[config.mk]
export PLATFORM = asap7
export DESIGN_NAME = tick_sequencer
export DESIGN_NICKNAME = d
export VERILOG_FILES = /design/src/rtl/tick_sequencer.sv
export SDC_FILE = /design/constraint.sdc
export NUM_CORES = 1
export LEC_CHECK = 0
export BUFFER_PORTS_ARGS = -buffer_cell BUFx2_ASAP7_75t_R
export CAP_MARGIN = 20
export CORE_MARGIN = 1
export CORE_UTILIZATION = 60
export CORNER = TC
export CTS_CLUSTER_SIZE = 8
export DETAILED_ROUTE_END_ITERATION = 8
export PLACE_DENSITY = 0.84
export SYNTH_ARGS = -nofsm -noshare
export SYNTH_HDL_FRONTEND = slang
export SYNTH_SLANG_ARGS = --single-unit
[constraint.sdc]
# times in ps, capacitances in fF
create_clock -name s_clock -period 840 [get_ports s_clock]
set_input_delay 84 -clock s_clock [delete_from_list [all_inputs] [get_ports s_clock]]
set_output_delay 84 -clock s_clock [all_outputs]
set_load 3 [all_outputs]
[src/rtl/tick_sequencer.sv]
// Tick enable generator for the core's register banks: free-run at a divided rate,
// single-step over a 4-phase req/ack handshake, or a counted burst.
module tick_sequencer #(
  parameter int DIV_BITS   = 16,
  parameter int BURST_BITS = 8,
  parameter int CNT_BITS   = 16
) (
  input  logic                  s_clock,
  input  logic                  reset,
  input  logic                  run_i,
  input  logic                  step_req_i,
  output logic                  step_ack_o,
  input  logic                  burst_start_i,
  input  logic [BURST_BITS-1:0] burst_len_i,
  input  logic [DIV_BITS-1:0]   div_i,
  output logic                  tick_o,
  output logic                  done_o,
  output logic                  busy_o,
  output logic [CNT_BITS-1:0]   tick_count_o
);

  typedef enum logic [1:0] {
    HALT     = 2'd0,
    RUN      = 2'd1,
    STEP_ACK = 2'd2,
    BURST    = 2'd3
  } state_t;

  state_t                state_q;
  logic                  tick_q;
  logic                  ack_q;
  logic                  done_q;
  logic                  busy_q;
  logic [CNT_BITS-1:0]   count_q;
  logic [DIV_BITS-1:0]   cnt_q;
  logic [BURST_BITS-1:0] rem_q;

  always_ff @(posedge s_clock) begin
    if (reset) begin
      state_q <= HALT;
      tick_q  <= 1'b0;
      ack_q   <= 1'b0;
      done_q  <= 1'b0;
      busy_q  <= 1'b0;
      count_q <= '0;
      cnt_q   <= '0;
      rem_q   <= '0;
    end else begin
      tick_q <= 1'b0;
      done_q <= 1'b0;
      case (state_q)
        HALT: begin
          if (run_i) begin
            state_q <= RUN;
            tick_q  <= 1'b1;
            cnt_q   <= div_i;
            busy_q  <= 1'b1;
            count_q <= count_q + CNT_BITS'(1);
          end else if (burst_start_i) begin
            if (burst_len_i != '0) begin
              state_q <= BURST;
              tick_q  <= 1'b1;
              rem_q   <= burst_len_i - BURST_BITS'(1);
              cnt_q   <= div_i;
              busy_q  <= 1'b1;
              count_q <= count_q + CNT_BITS'(1);
            end else begin
              done_q  <= 1'b1;
              busy_q  <= 1'b0;
            end
          end else if (step_req_i) begin
            state_q <= STEP_ACK;
            tick_q  <= 1'b1;
            busy_q  <= 1'b1;
            count_q <= count_q + CNT_BITS'(1);
          end else begin
            busy_q  <= 1'b0;
          end
        end
        RUN: begin
          // Stop is immediate: a low run_i wins even on a tick slot.
          if (!run_i) begin
            state_q <= HALT;
            busy_q  <= 1'b0;
          end else if (cnt_q == '0) begin
            tick_q  <= 1'b1;
            cnt_q   <= div_i;
            count_q <= count_q + CNT_BITS'(1);
          end else begin
            cnt_q   <= cnt_q - DIV_BITS'(1);
          end
        end
        BURST: begin
          if (cnt_q == '0) begin
            if (rem_q == '0) begin
              state_q <= HALT;
              done_q  <= 1'b1;
              busy_q  <= 1'b0;
            end else begin
              tick_q  <= 1'b1;
              rem_q   <= rem_q - BURST_BITS'(1);
              cnt_q   <= div_i;
              count_q <= count_q + CNT_BITS'(1);
            end
          end else begin
            cnt_q   <= cnt_q - DIV_BITS'(1);
          end
        end
        STEP_ACK: begin
          // Ack always rises once, even if the request already dropped.
          if (!ack_q) begin
            ack_q   <= 1'b1;
          end else if (!step_req_i) begin
            ack_q   <= 1'b0;
            state_q <= HALT;
            busy_q  <= 1'b0;
          end
        end
        default: begin
          state_q <= HALT;
          busy_q  <= 1'b0;
        end
      endcase
    end
  end

  assign tick_o       = tick_q;
  assign step_ack_o   = ack_q;
  assign done_o       = done_q;
  assign busy_o       = busy_q;
  assign tick_count_o = count_q;

endmodule

# == After elaboration in Yosys (flattened, before gate mapping) ==
# Index checks and enable logic that the tools add are counted.
# classes
eq_ne,19
muxes,55
n_reduce_logical,11
addsub,4
# ops
op,n
16-bit 2-to-1 mux,15
16-bit case mux with 3 select lines,2
8-bit 2-to-1 mux,5
2-bit inequality test (second input constant),11
1-bit 2-to-1 mux,19
2-bit 2-to-1 mux,9
16-bit by 1-bit adder with 16-bit output (second input constant),1
16-bit zero test,1
8-bit case mux with 2 select lines,1
16-bit by 1-bit subtractor with 16-bit output (second input constant),1
8-bit by 1-bit subtractor with 8-bit output (second input constant),2
7-bit AND reduction,2
5-bit AND reduction,2
3-bit inequality test (second input constant),3
8-bit zero test,1
4-bit inequality test (second input constant),2
2-bit case mux with 4 select lines,1
8-bit nonzero test,1
6-bit AND reduction,1
2-bit equality test (second input constant),2
1-bit case mux with 4 select lines,1
1-bit case mux with 3 select lines,1
3-bit nonzero test,1
2-bit by 1-bit equality test with 1-bit output (second input constant),1
3 further kinds,3
# totals
word_cells,97
regBits,46
inputBits,29
out_inout_bits,20

# == Longest topological paths before layout ==
# Gate-level depths: netlist (run 1).
# logic_depth
word_depth,5
mapped_depth,8
depth_no_buf,6

# == Worst setup path before layout (run 1) ==
# No wires, ideal clock.
# synth_path
path_type,input to register
startpoint,input burst_len_i[5]
endpoint,register cnt_q[8]
t_arrival_ps,300.1
path_stages,8
slack_ps,518.5
cell_sequence,OR4x1 OA21x2 AO221x1 BUFx3 AND2x4 BUFx6f AO21x1 AOI21x1
# synth_via
elab_chain_len,3
# synth_rtl
item,line_no,rtl
"start, declared",14,"input logic [BURST_BITS-1:0] burst_len_i,"
8-bit nonzero test,60,if (burst_len_i != '0) begin
3-bit inequality test (no source line),-,
5-bit AND reduction (no source line),-,
"end signal, assigned",56,cnt_q <= div_i;
"end signal, assigned",64,cnt_q <= div_i;
"end signal, assigned",87,cnt_q <= div_i;
"end, declared",35,logic [DIV_BITS-1:0] cnt_q;
# Every way passes these cells.
# A chain may end at the register's enable or synchronous reset.

# == Worst setup path after layout (run 1) ==
# layout_path
startpoint,register state_q[0]
endpoint,register rem_q[6]
# layout_via
elab_chain_len,3
# layout_rtl
item,line_no,rtl
"start, declared",29,state_t state_q;
"start signal, assigned",40,state_q <= HALT;
"start signal, assigned",54,state_q <= RUN;
"start signal, assigned",61,state_q <= BURST;
2-bit equality test or 2-bit zero test (tied branches),51,case (state_q)
2-bit inequality test (no source line) or 2-bit nonzero test (tied branches),-,
6-bit AND reduction (no source line),-,
"end signal, assigned",63,rem_q <= burst_len_i - BURST_BITS'(1);
"end signal, assigned",101,rem_q <= rem_q - BURST_BITS'(1);
"end, declared",36,logic [BURST_BITS-1:0] rem_q;
# Several ways; a longest one is shown, not always the timed one.

==> metrics.cfg, run 1 <==
[status]
run_status = finished clean

[routing]
drt_pre_antenna_iters = 4
drc = 0
route.antenna.remaining_nets = 0
wl_per_cell_um = 1.81
drt_wl_total_um = 806
dr.first_iter.drc_count = 118
detailroute.via_count = 3174
post_drt_via_cell_ratio = 7.12

[pwr]
share_clk_of_total_power_pct = 19.7
internal_power_w = 0.000122
power.leakage_nw = 40.7
switching_power_w = 0.0000642
design_power_total_w = 0.000186
power_per_cell_area_nw_per_um2 = 3890
combinationalPowerShare_pct = 35.7
vdd_drop_max_mv = 1.21
pwr-share-seq_pct = 44.6
netSwitchingFraction_pct = 34.5

[timing]
timing_max_transition_violations_final = 0
min_period_ps = 405
finalHoldViolations = 0
achievable-frequency_ghz = 2.47
finClkSkew_ps = 5.29
setup_violations = 0
timing_worst_slew_pin_value_ps = 209
setup-tns-final_ps = 0
slew_headroom_pct = 34.8
rsz0062_at_grt = no
finalCritPeriodShare_pct = 48.2

[synthesis]
synthCells = 344
yosys.cell_types.count = 40
yosys_most_used_dff = DFFHQNx1
yosys_warnings = 1
asyncSetResetFlopFracSynth_pct = 0
syn_area_per_cell_um2 = 0.125
postSynthRegisterBits = 46
synth_area_um2 = 43.2
syn_nets = 373
synth_seq_area_share_pct = 31.1

[cells_and_area]
fin_area_um2 = 47.9
area_growth_syn_to_layout_pct = 10.9
antenna_cells_inserted = 0
final.fill_count = 409
drive_gt1_share_pct = 38.8
num-nets-final = 413

[placed_design]
gp_congestion = 0.505
post_dp_cell_area_um2 = 47.1
port-buffer-count = 48
dp_hpwl_um = 608

[worst_hold_path]
min-delay-start = div_i[0]
whs_endpoint = cnt_q[0]
worstHoldPathType = input pin to register
worst_hold_path.num_cells = 3

[worst_setup_path]
timing.critical_path.depth = 6
cell_with_the_largest_stage_delay_on_the_worst_path = DFFHQNx1
r2r_end = rem_q[6]
criticalPathCategory = register to register
critical_path.max_stage_delay_ps = 138
timing.critical_path.cells = NOR2x1, OR2x2, AOI22x1, AND3x1, AND4x1, OA31x2
reg2reg_setup_slack_ps = 435
timing.reg2reg.worst_path_depth = 6
reg2reg_from = state_q[0]
critical_path_data_arrival_time_ps = 453
path_buf_inv = 0
critical_path.endpoint_type = register
path_max_fanout = 23
cp_data_required_time_ps = 888
critical_path.top_delay_family = simple AND/OR/NAND/NOR gates
start_kind = register

[clocking]
cts_tree = built
cts_inserted_buffers = 5
cts.htree.levels = 2
cts-root-buf = BUFx2
post-cts-setup-buffer-count = 0
worstSkewPairLatency_ps = 57
maximum_number_of_buffers_from_clock_root_to_sink = 2
cts_hold_repair.buffers = 0
cts.reportedPaths.clkPinSlew_ps = 42
clkSinkCount = 46
post_cts_resize_count = 0

[global_route]
grt_overflow_total = 0
grt_first_pass_wirelength_mm = 1.34
number_of_global_route_vias_before_repair = 3085
pin_count_of_the_biggest_net_entering_global_routing = 33
grt_util_all_layers_pct = 9.20

[floorplanning]
starting_density_pct = 61.2
die_w_um = 10.5
io_pins = 49
fp.dieH_um = 10.5
die-area_um2 = 110
core_um2 = 70.5
placementRows = 31

[job]
drv.max_cap_violation_count = 0

-- per-layer routing --
layer,wire [um],global-route usage [%],vias up
M2,307,19.9,1699
M6,0,0,0
M4,71,2.53,30
M1,-,-,1293
M5,27,2.75,0
M7,0,0,-
M3,399,19.4,152
-- worst max path at each step --
| stage | from | slack, ps | endpoint |
|---|---|---|---|
| finish | state_q[0] | 435 | rem_q[6] |
| global route | state_q[0] | 419 | rem_q[6] |
| CTS | state_q[0] | 437 | rem_q[6] |
| detailed placement | state_q[0] | 436 | rem_q[6] |
| global placement | state_q[0] | 446 | rem_q[6] |
| floorplan | burst_len_i[5] | 518 | cnt_q[8] |
-- synth_stat cells (2+ instances only) --
library cell | instances | area, um^2
OA21x2 | 28 | 2.86
AOI221x1 | 2 | 0.408
OA211x2 | 13 | 1.52
NOR3x1 | 4 | 0.642
OR4x1 | 7 | 0.714
BUFx2 | 9 | 0.656
XNOR2x2 | 9 | 1.44
BUFx3 | 2 | 0.175
NAND2x1 | 15 | 1.31
AOI211x1 | 4 | 0.700
OR2x2 | 5 | 0.437
DFFHQNx1 | 46 | 13.4
OAI21x1 | 10 | 1.17
AND3x1 | 16 | 1.40
OR2x4 | 2 | 0.233
OA31x2 | 2 | 0.437
AOI21x1 | 15 | 1.75
OR3x1 | 14 | 1.22
NOR2x1 | 12 | 1.05
AND5x2 | 3 | 0.875
AO21x1 | 22 | 1.92
OR5x1 | 2 | 0.233
AND2x2 | 26 | 2.27
BUFx6f | 3 | 0.437
INVx1 | 42 | 1.84
AO32x1 | 10 | 1.17
AO221x1 | 2 | 0.292
AND4x1 | 7 | 0.714
-- flip-flops by register name (all words and copies together), names as in the netlist --
| name | cells |
|---|---|
| cnt_q | 16 |
| tick_count_o | 16 |
| rem_q | 8 |
| state_q | 2 |
| busy_o | 1 |
| done_o | 1 |
| step_ack_o | 1 |
| tick_o | 1 |
-- cell usage in the layout, fill, tap and decap left out, types with 2 or more instances in the layout --
cell / instances
BUFx2: 53
DFFHQNx1: 46
INVx1: 42
OA21x2: 28
AND2x2: 26
AO21x1: 22
AND3x1: 16
AOI21x1: 15
NAND2x1: 15
OR3x1: 14
OA211x2: 13
NOR2x1: 12
AO32x1: 10
OAI21x1: 10
XNOR2x2: 9
OR4x1: 7
AND4x1: 7
OR2x2: 5
NOR3x1: 4
AOI211x1: 4
AND5x2: 3
OA31x2: 2
OR2x4: 2
OR5x1: 2
AO221x1: 2
AOI221x1: 2
BUFx10: 2
-- metrics by stage --
stage | setup slack, ps | std cells | hold slack, ps | util (%)
finish | 435 | 446 | 56.0 | 67.9
global route | 419 | 446 | 53.5 | 67.9
CTS | 437 | 446 | 55.8 | 67.9
detailed placement | 436 | 439 | 65.3 | 66.8
global placement | 446 | 439 | 64.0 | 66.8
floorplan | 518 | 344 | 59.5 | -
-- tightest hold or removal path, stage by stage --
cell and delay, ps:
BUFx2 15, AND3x1 13, OA21x2 22
-- power groups by stage --
stage | Sequential [W] | Clock (W) | Combinational [W]
2_1_floorplan | 0.0000835 | 0 | 0.0000617
3_3_place_gp | 0.0000860 | 0 | 0.0000654
3_5_place_dp | 0.0000860 | 0 | 0.0000662
4_1_cts | 0.0000831 | 0.0000369 | 0.0000663
5_1_grt | 0.0000837 | 0.0000383 | 0.0000695
6_report | 0.0000831 | 0.0000366 | 0.0000664
-- layout make-up --
class | instances | area [um^2] | area share (%)
inverters | 42 | 1.84 | 3.84
flip-flops and latches | 46 | 13.4 | 28.0
repair buffers | 48 | 3.50 | 7.31
well taps | 62 | 1.81 | 3.78
clock buffers | 7 | 0.773 | 1.61
multi-input cells | 241 | 26.5 | 55.4
-- cell families after synthesis --
kind of cell              after synthesis  synth area share (%)
xor gates and xnor gates               11                  4.12
AOI/OAI and AO/OA                     111                  29.3
and+or+nand+nor                       119                  28.1
DFF                                    46                  31.1
buffers and inverters                  57                  7.46
Note: power is estimated with default switching activity, not from simulation.
==> run 2, diff against run 1 <==
Settings changed: CORE_UTILIZATION 60 to 58, PLACE_DENSITY 0.84 to 0.82.
Clock period 840 ps to 390 ps, I/O delays scaled along.
==> run 2 against run 1 <==
  * Via count increased by 2.1%
  * Utilization decreased by 0.55 points
  * Largest power group unchanged
  * Combinational power increased by 120%
  * Count of clock-buffer cells in the layout unchanged
  * Critical path depth unchanged
  * Clock skew rose by 0.80 ps
  * Sequential power is 110% higher
  * Flip-flop and latch count is the same
  * Sequential share of layout area decreased by 0.30 points
  * Design area increased by 1.1%
  * Clock power up 140%
  * Largest cell class unchanged
  * Die area up 2.8%
==> metrics.cfg, run 2 (synthesized netlist as in run 1, its figures left out) <==
[status]
run_status = finished clean

[global_route]
grt_overflow_total = 0
number_of_global_route_vias_before_repair = 3009
grt_util_all_layers_pct = 8.87
pin_count_of_the_biggest_net_entering_global_routing = 19
grt_first_pass_wirelength_mm = 1.31

[floorplanning]
die-area_um2 = 113
io_pins = 49
core_um2 = 71.9
starting_density_pct = 60.1
die_w_um = 10.6
fp.dieH_um = 10.6
placementRows = 31

[timing]
rsz0062_at_grt = no
setup_violations = 0
setup-tns-final_ps = 0
finClkSkew_ps = 6.09
slew_headroom_pct = 63.9
finalCritPeriodShare_pct = 85.9
timing_max_transition_violations_final = 0
finalHoldViolations = 0
achievable-frequency_ghz = 2.98
setup_ws_ps = 54.9
timing_worst_slew_pin_value_ps = 116
hold-worst-slack_ps = 11.7
min_period_ps = 335

[routing]
detailroute.via_count = 3240
wl_per_cell_um = 1.80
drt_wl_total_um = 813
m4RoutedLength_um = 91
wl_m2_um = 315
drt_pre_antenna_iters = 2
route.antenna.remaining_nets = 0
drc = 0
dr.first_iter.drc_count = 81
routed-wl-m3_um = 377
post_drt_via_cell_ratio = 7.18

[worst_setup_path]
reg2reg_setup_slack_ps = 55
path_max_fanout = 12
criticalPathCategory = register to register
cp_data_required_time_ps = 434
timing.critical_path.cells = AND5x2, AND5x2, NOR2x1, AND5x1, OA21x2, AOI211x1
timing.reg2reg.worst_path_depth = 6
critPathLaunch = cnt_q[2]
start_kind = register
reg2reg_from = cnt_q[2]
critical_path_data_arrival_time_ps = 380
crit_end = cnt_q[13]
critical_path.max_stage_delay_ps = 76
cell_with_the_largest_stage_delay_on_the_worst_path = DFFHQNx1
critical_path.endpoint_type = register
critical_path.most_common_cell = AND5x2
r2r_end = cnt_q[13]

[clocking]
maximum_number_of_buffers_from_clock_root_to_sink = 2
worstSkewPairLatency_ps = 57
post_cts_resize_count = 0
cts-root-buf = BUFx2
cts_inserted_buffers = 5
cts_hold_repair.buffers = 0
cts_tree = built
clkSinkCount = 46
cts.reportedPaths.clkPinSlew_ps = 42
post-cts-setup-buffer-count = 0
cts.htree.levels = 2

[pwr]
vdd_drop_max_mv = 2.83
power.leakage_nw = 41.5
power_per_cell_area_nw_per_um2 = 8510

[cells_and_area]
final.fill_count = 404
multi_input_comb_area_um2 = 26.5
fin_area_um2 = 48.4
num-nets-final = 417
layout.cells.most_common = BUFx2
most-common-layout-cells = BUFx2, DFFHQNx1, INVx1
seq_area_um2 = 13.4
antenna_cells_inserted = 0
drive_gt1_share_pct = 39.6
area_growth_syn_to_layout_pct = 12.1

[placed_design]
post_dp_cell_area_um2 = 47.4
gp_congestion = 0.524
placement.setup.worst_slack_ps = 59.3
dp_hpwl_um = 614
port-buffer-count = 48

[job]
drv.max_cap_violation_count = 0

[worst_hold_path]
worstHoldPathType = input pin to register

[run 2: area by class of cell]
class / instances / share of cell area [%]
Timing Repair Buffer: 52 / 7.95
Tap cell: 62 / 3.74
Clock buffer: 7 / 1.81
Clock inverter: 1 / 0.151
Inverter: 42 / 3.80
Sequential cell: 46 / 27.7
Multi-Input combinational cell: 241 / 54.8
[run 2: worst min path at each step]
stage,startpoint,to,cells past startpoint
after floorplan,burst_len_i[7],rem_q[7],3
after global placement,tick_count_o[12],tick_count_o[12],1
after detailed placement,cnt_q[13],cnt_q[13],1
after CTS,burst_len_i[7],rem_q[7],4
after global routing,burst_len_i[7],rem_q[7],4
final,burst_len_i[7],rem_q[7],4
[run 2: per-layer routing]
metal  track usage (%)  vias to the layer above  share of wire (%)
M2                20.7                     1701                 39
M4                2.32                       30                 11
M1                   -                     1303                  -
M6                   0                        0                  0
M3                17.4                      206                 46
M5                2.64                        0                3.6
M7                   0                        -                  0
[run 2: critical path, delay by kind of cell, from the launching register on]
| kind | cells | cell delay, ps |
|---|---|---|
| simple gates | 4 | 206 |
| compound gates | 2 | 38 |
| flops | 1 | 76 |
[run 2: through the flow]
stage | total power [W] | utilization [%] | instances
after global routing | 0.000423 | 67.3 | 451
after global placement | 0.000327 | 66.0 | 443
after floorplan | 0.000313 | - | 344
after CTS | 0.000411 | 67.3 | 451
final | 0.000412 | 67.3 | 451
after detailed placement | 0.000328 | 66.0 | 443
[run 2: report_power, final]
group	total [W]	internal, W	switching [W]
logic	0.000147	0.0000684	0.0000785
clock network	0.0000886	0.0000420	0.0000465
registers	0.000176	0.000161	0.0000155
total	0.000412	0.000271	0.000141
==> run 3, diff against run 2 <==
Settings changed: CORE_UTILIZATION 58 to 60, PLACE_DENSITY 0.82 to 0.84.
Clock period 390 ps to 423 ps, I/O delays scaled along.
==> run 3 against run 2 <==
  * Total power down 10%
  * Die area down 2.7%
  * Non-clock buffer count fell by 1
  * Routed wire length stayed put
  * Critical path depth did not move
  * Global-route usage is 0.39 points higher
  * Combinational power decreased by 9%
  * Via count grew 1.0%
==> metrics.cfg, run 3 (synthesized netlist as in run 1, its figures left out) <==
[global_route]
number_of_global_route_vias_before_repair = 3048
grt_first_pass_wirelength_mm = 1.34
pin_count_of_the_biggest_net_entering_global_routing = 19
grt_overflow_total = 0
grt_util_all_layers_pct = 9.26

[cells_and_area]
final.fill_count = 404
most-common-layout-cells = BUFx2, DFFHQNx1, INVx1
area_growth_syn_to_layout_pct = 11.5
antenna_cells_inserted = 0
layout.cells.most_common = BUFx2
drive_gt1_share_pct = 39.3
num-nets-final = 416

[worst_setup_path]
path_max_fanout = 15
critical_path.top_delay_family = simple AND/OR/NAND/NOR gates
cp_data_required_time_ps = 473
cell_with_the_largest_stage_delay_on_the_worst_path = DFFHQNx1
timing.critical_path.cells = OR2x2, OR3x1, AOI22x1, AND3x1, AND4x1, OA31x2
start_kind = register
critical_path.endpoint_type = register
criticalPathCategory = register to register
critical_path.max_stage_delay_ps = 92
path_buf_inv = 0
critical_path_data_arrival_time_ps = 399

[clocking]
post-cts-setup-buffer-count = 0
worstSkewPairLatency_ps = 57
cts.htree.levels = 2
cts_hold_repair.buffers = 0
clkSinkCount = 46
maximum_number_of_buffers_from_clock_root_to_sink = 2
post_cts_resize_count = 0
cts-root-buf = BUFx2
cts.reportedPaths.clkPinSlew_ps = 42
cts_inserted_buffers = 5
cts_tree = built

[placed_design]
port-buffer-count = 48
dp_hpwl_um = 621
gp_congestion = 0.501

[routing]
detailroute.via_count = 3273
drc = 0
post_drt_via_cell_ratio = 7.29
drt_wl_total_um = 813
route.antenna.remaining_nets = 0
dr.first_iter.drc_count = 93
drt_pre_antenna_iters = 4
routed.top_layer = M5
wl_per_cell_um = 1.81
wl_m2_um = 286
routed-wl-m3_um = 408
m4RoutedLength_um = 89

[floorplanning]
fp.dieH_um = 10.5
die_w_um = 10.5
io_pins = 49
placementRows = 31
die-area_um2 = 110
starting_density_pct = 61.2
core_um2 = 70.5

[pwr]
power_per_cell_area_nw_per_um2 = 7690
vdd_drop_max_mv = 2.45
power.leakage_nw = 41.0

[timing]
setup-tns-final_ps = 0
timing_max_transition_violations_final = 0
hold-worst-slack_ps = 14.8
rsz0062_at_grt = no
setup_violations = 0
achievable-frequency_ghz = 2.87
finClkSkew_ps = 6.59
timing_worst_slew_pin_value_ps = 120
finalHoldViolations = 0
min_period_ps = 349
slew_headroom_pct = 62.4
finalCritPeriodShare_pct = 82.4

[worst_hold_path]
worstHoldPathType = input pin to register

[status]
run_status = finished clean

[job]
drv.max_cap_violation_count = 0

-- run 3: cell count changes in the layout (fill, tap and decap cells not counted), sizes merged --
cell	before	now
INV	43	42
BUF	59	58
-- run 3: path summary, 6_finish.rpt --
kind / startpoint / end / slack, ps / cells past startpoint
worst max register to register: state_q[1] / rem_q[6] / 74 / 6
worst max-delay path: state_q[1] / rem_q[6] / 74 / 6
worst min register to register: tick_count_o[12] / tick_count_o[12] / 64 / 1
worst min-delay path: burst_len_i[7] / rem_q[7] / 15 / 4
-- run 3: routing by layer --
metal,vias to the layer above,global-route usage (%)
M6,0,0
M2,1720,19.7
M1,1299,-
M7,-,0
M5,0,2.49
M4,31,3.16
M3,223,19.4
-- run 3: metrics by stage --
stage                     power [W]  std cells  setup WS, ps  instance area, um^2  utilization, %
after floorplan            0.000288        344           105                 43.2               -
after global placement     0.000301        442          82.6                 47.4            67.2
after detailed placement   0.000302        442          75.5                 47.4            67.2
after CTS                  0.000370        449          75.6                 48.1            68.3
after global routing       0.000380        449          61.0                 48.1            68.3
final                      0.000370        449          74.3                 48.1            68.3
-- run 3: cell type report --
| cell class | instances | area [um^2] | share of cell area [%] |
|---|---|---|---|
| clock buffer | 7 | 0.773 | 1.61 |
| inverter | 42 | 1.84 | 3.82 |
| multi-input combinational | 241 | 26.5 | 55.1 |
| sequential | 46 | 13.4 | 27.9 |
| tap | 62 | 1.81 | 3.76 |
| timing repair buffer | 51 | 3.76 | 7.82 |
-- run 3: where the power goes --
part | switching, W | internal, W | leakage (nW)
clock network | 0.0000404 | 0.0000319 | 0.955
logic | 0.0000711 | 0.0000627 | 29.8
registers | 0.0000154 | 0.000148 | 10.3
-- run 3: tightest hold or removal path: stages --
cell and delay [ps]:
BUFx2 16, INVx1 8, OR4x1 16, AOI21x1 10
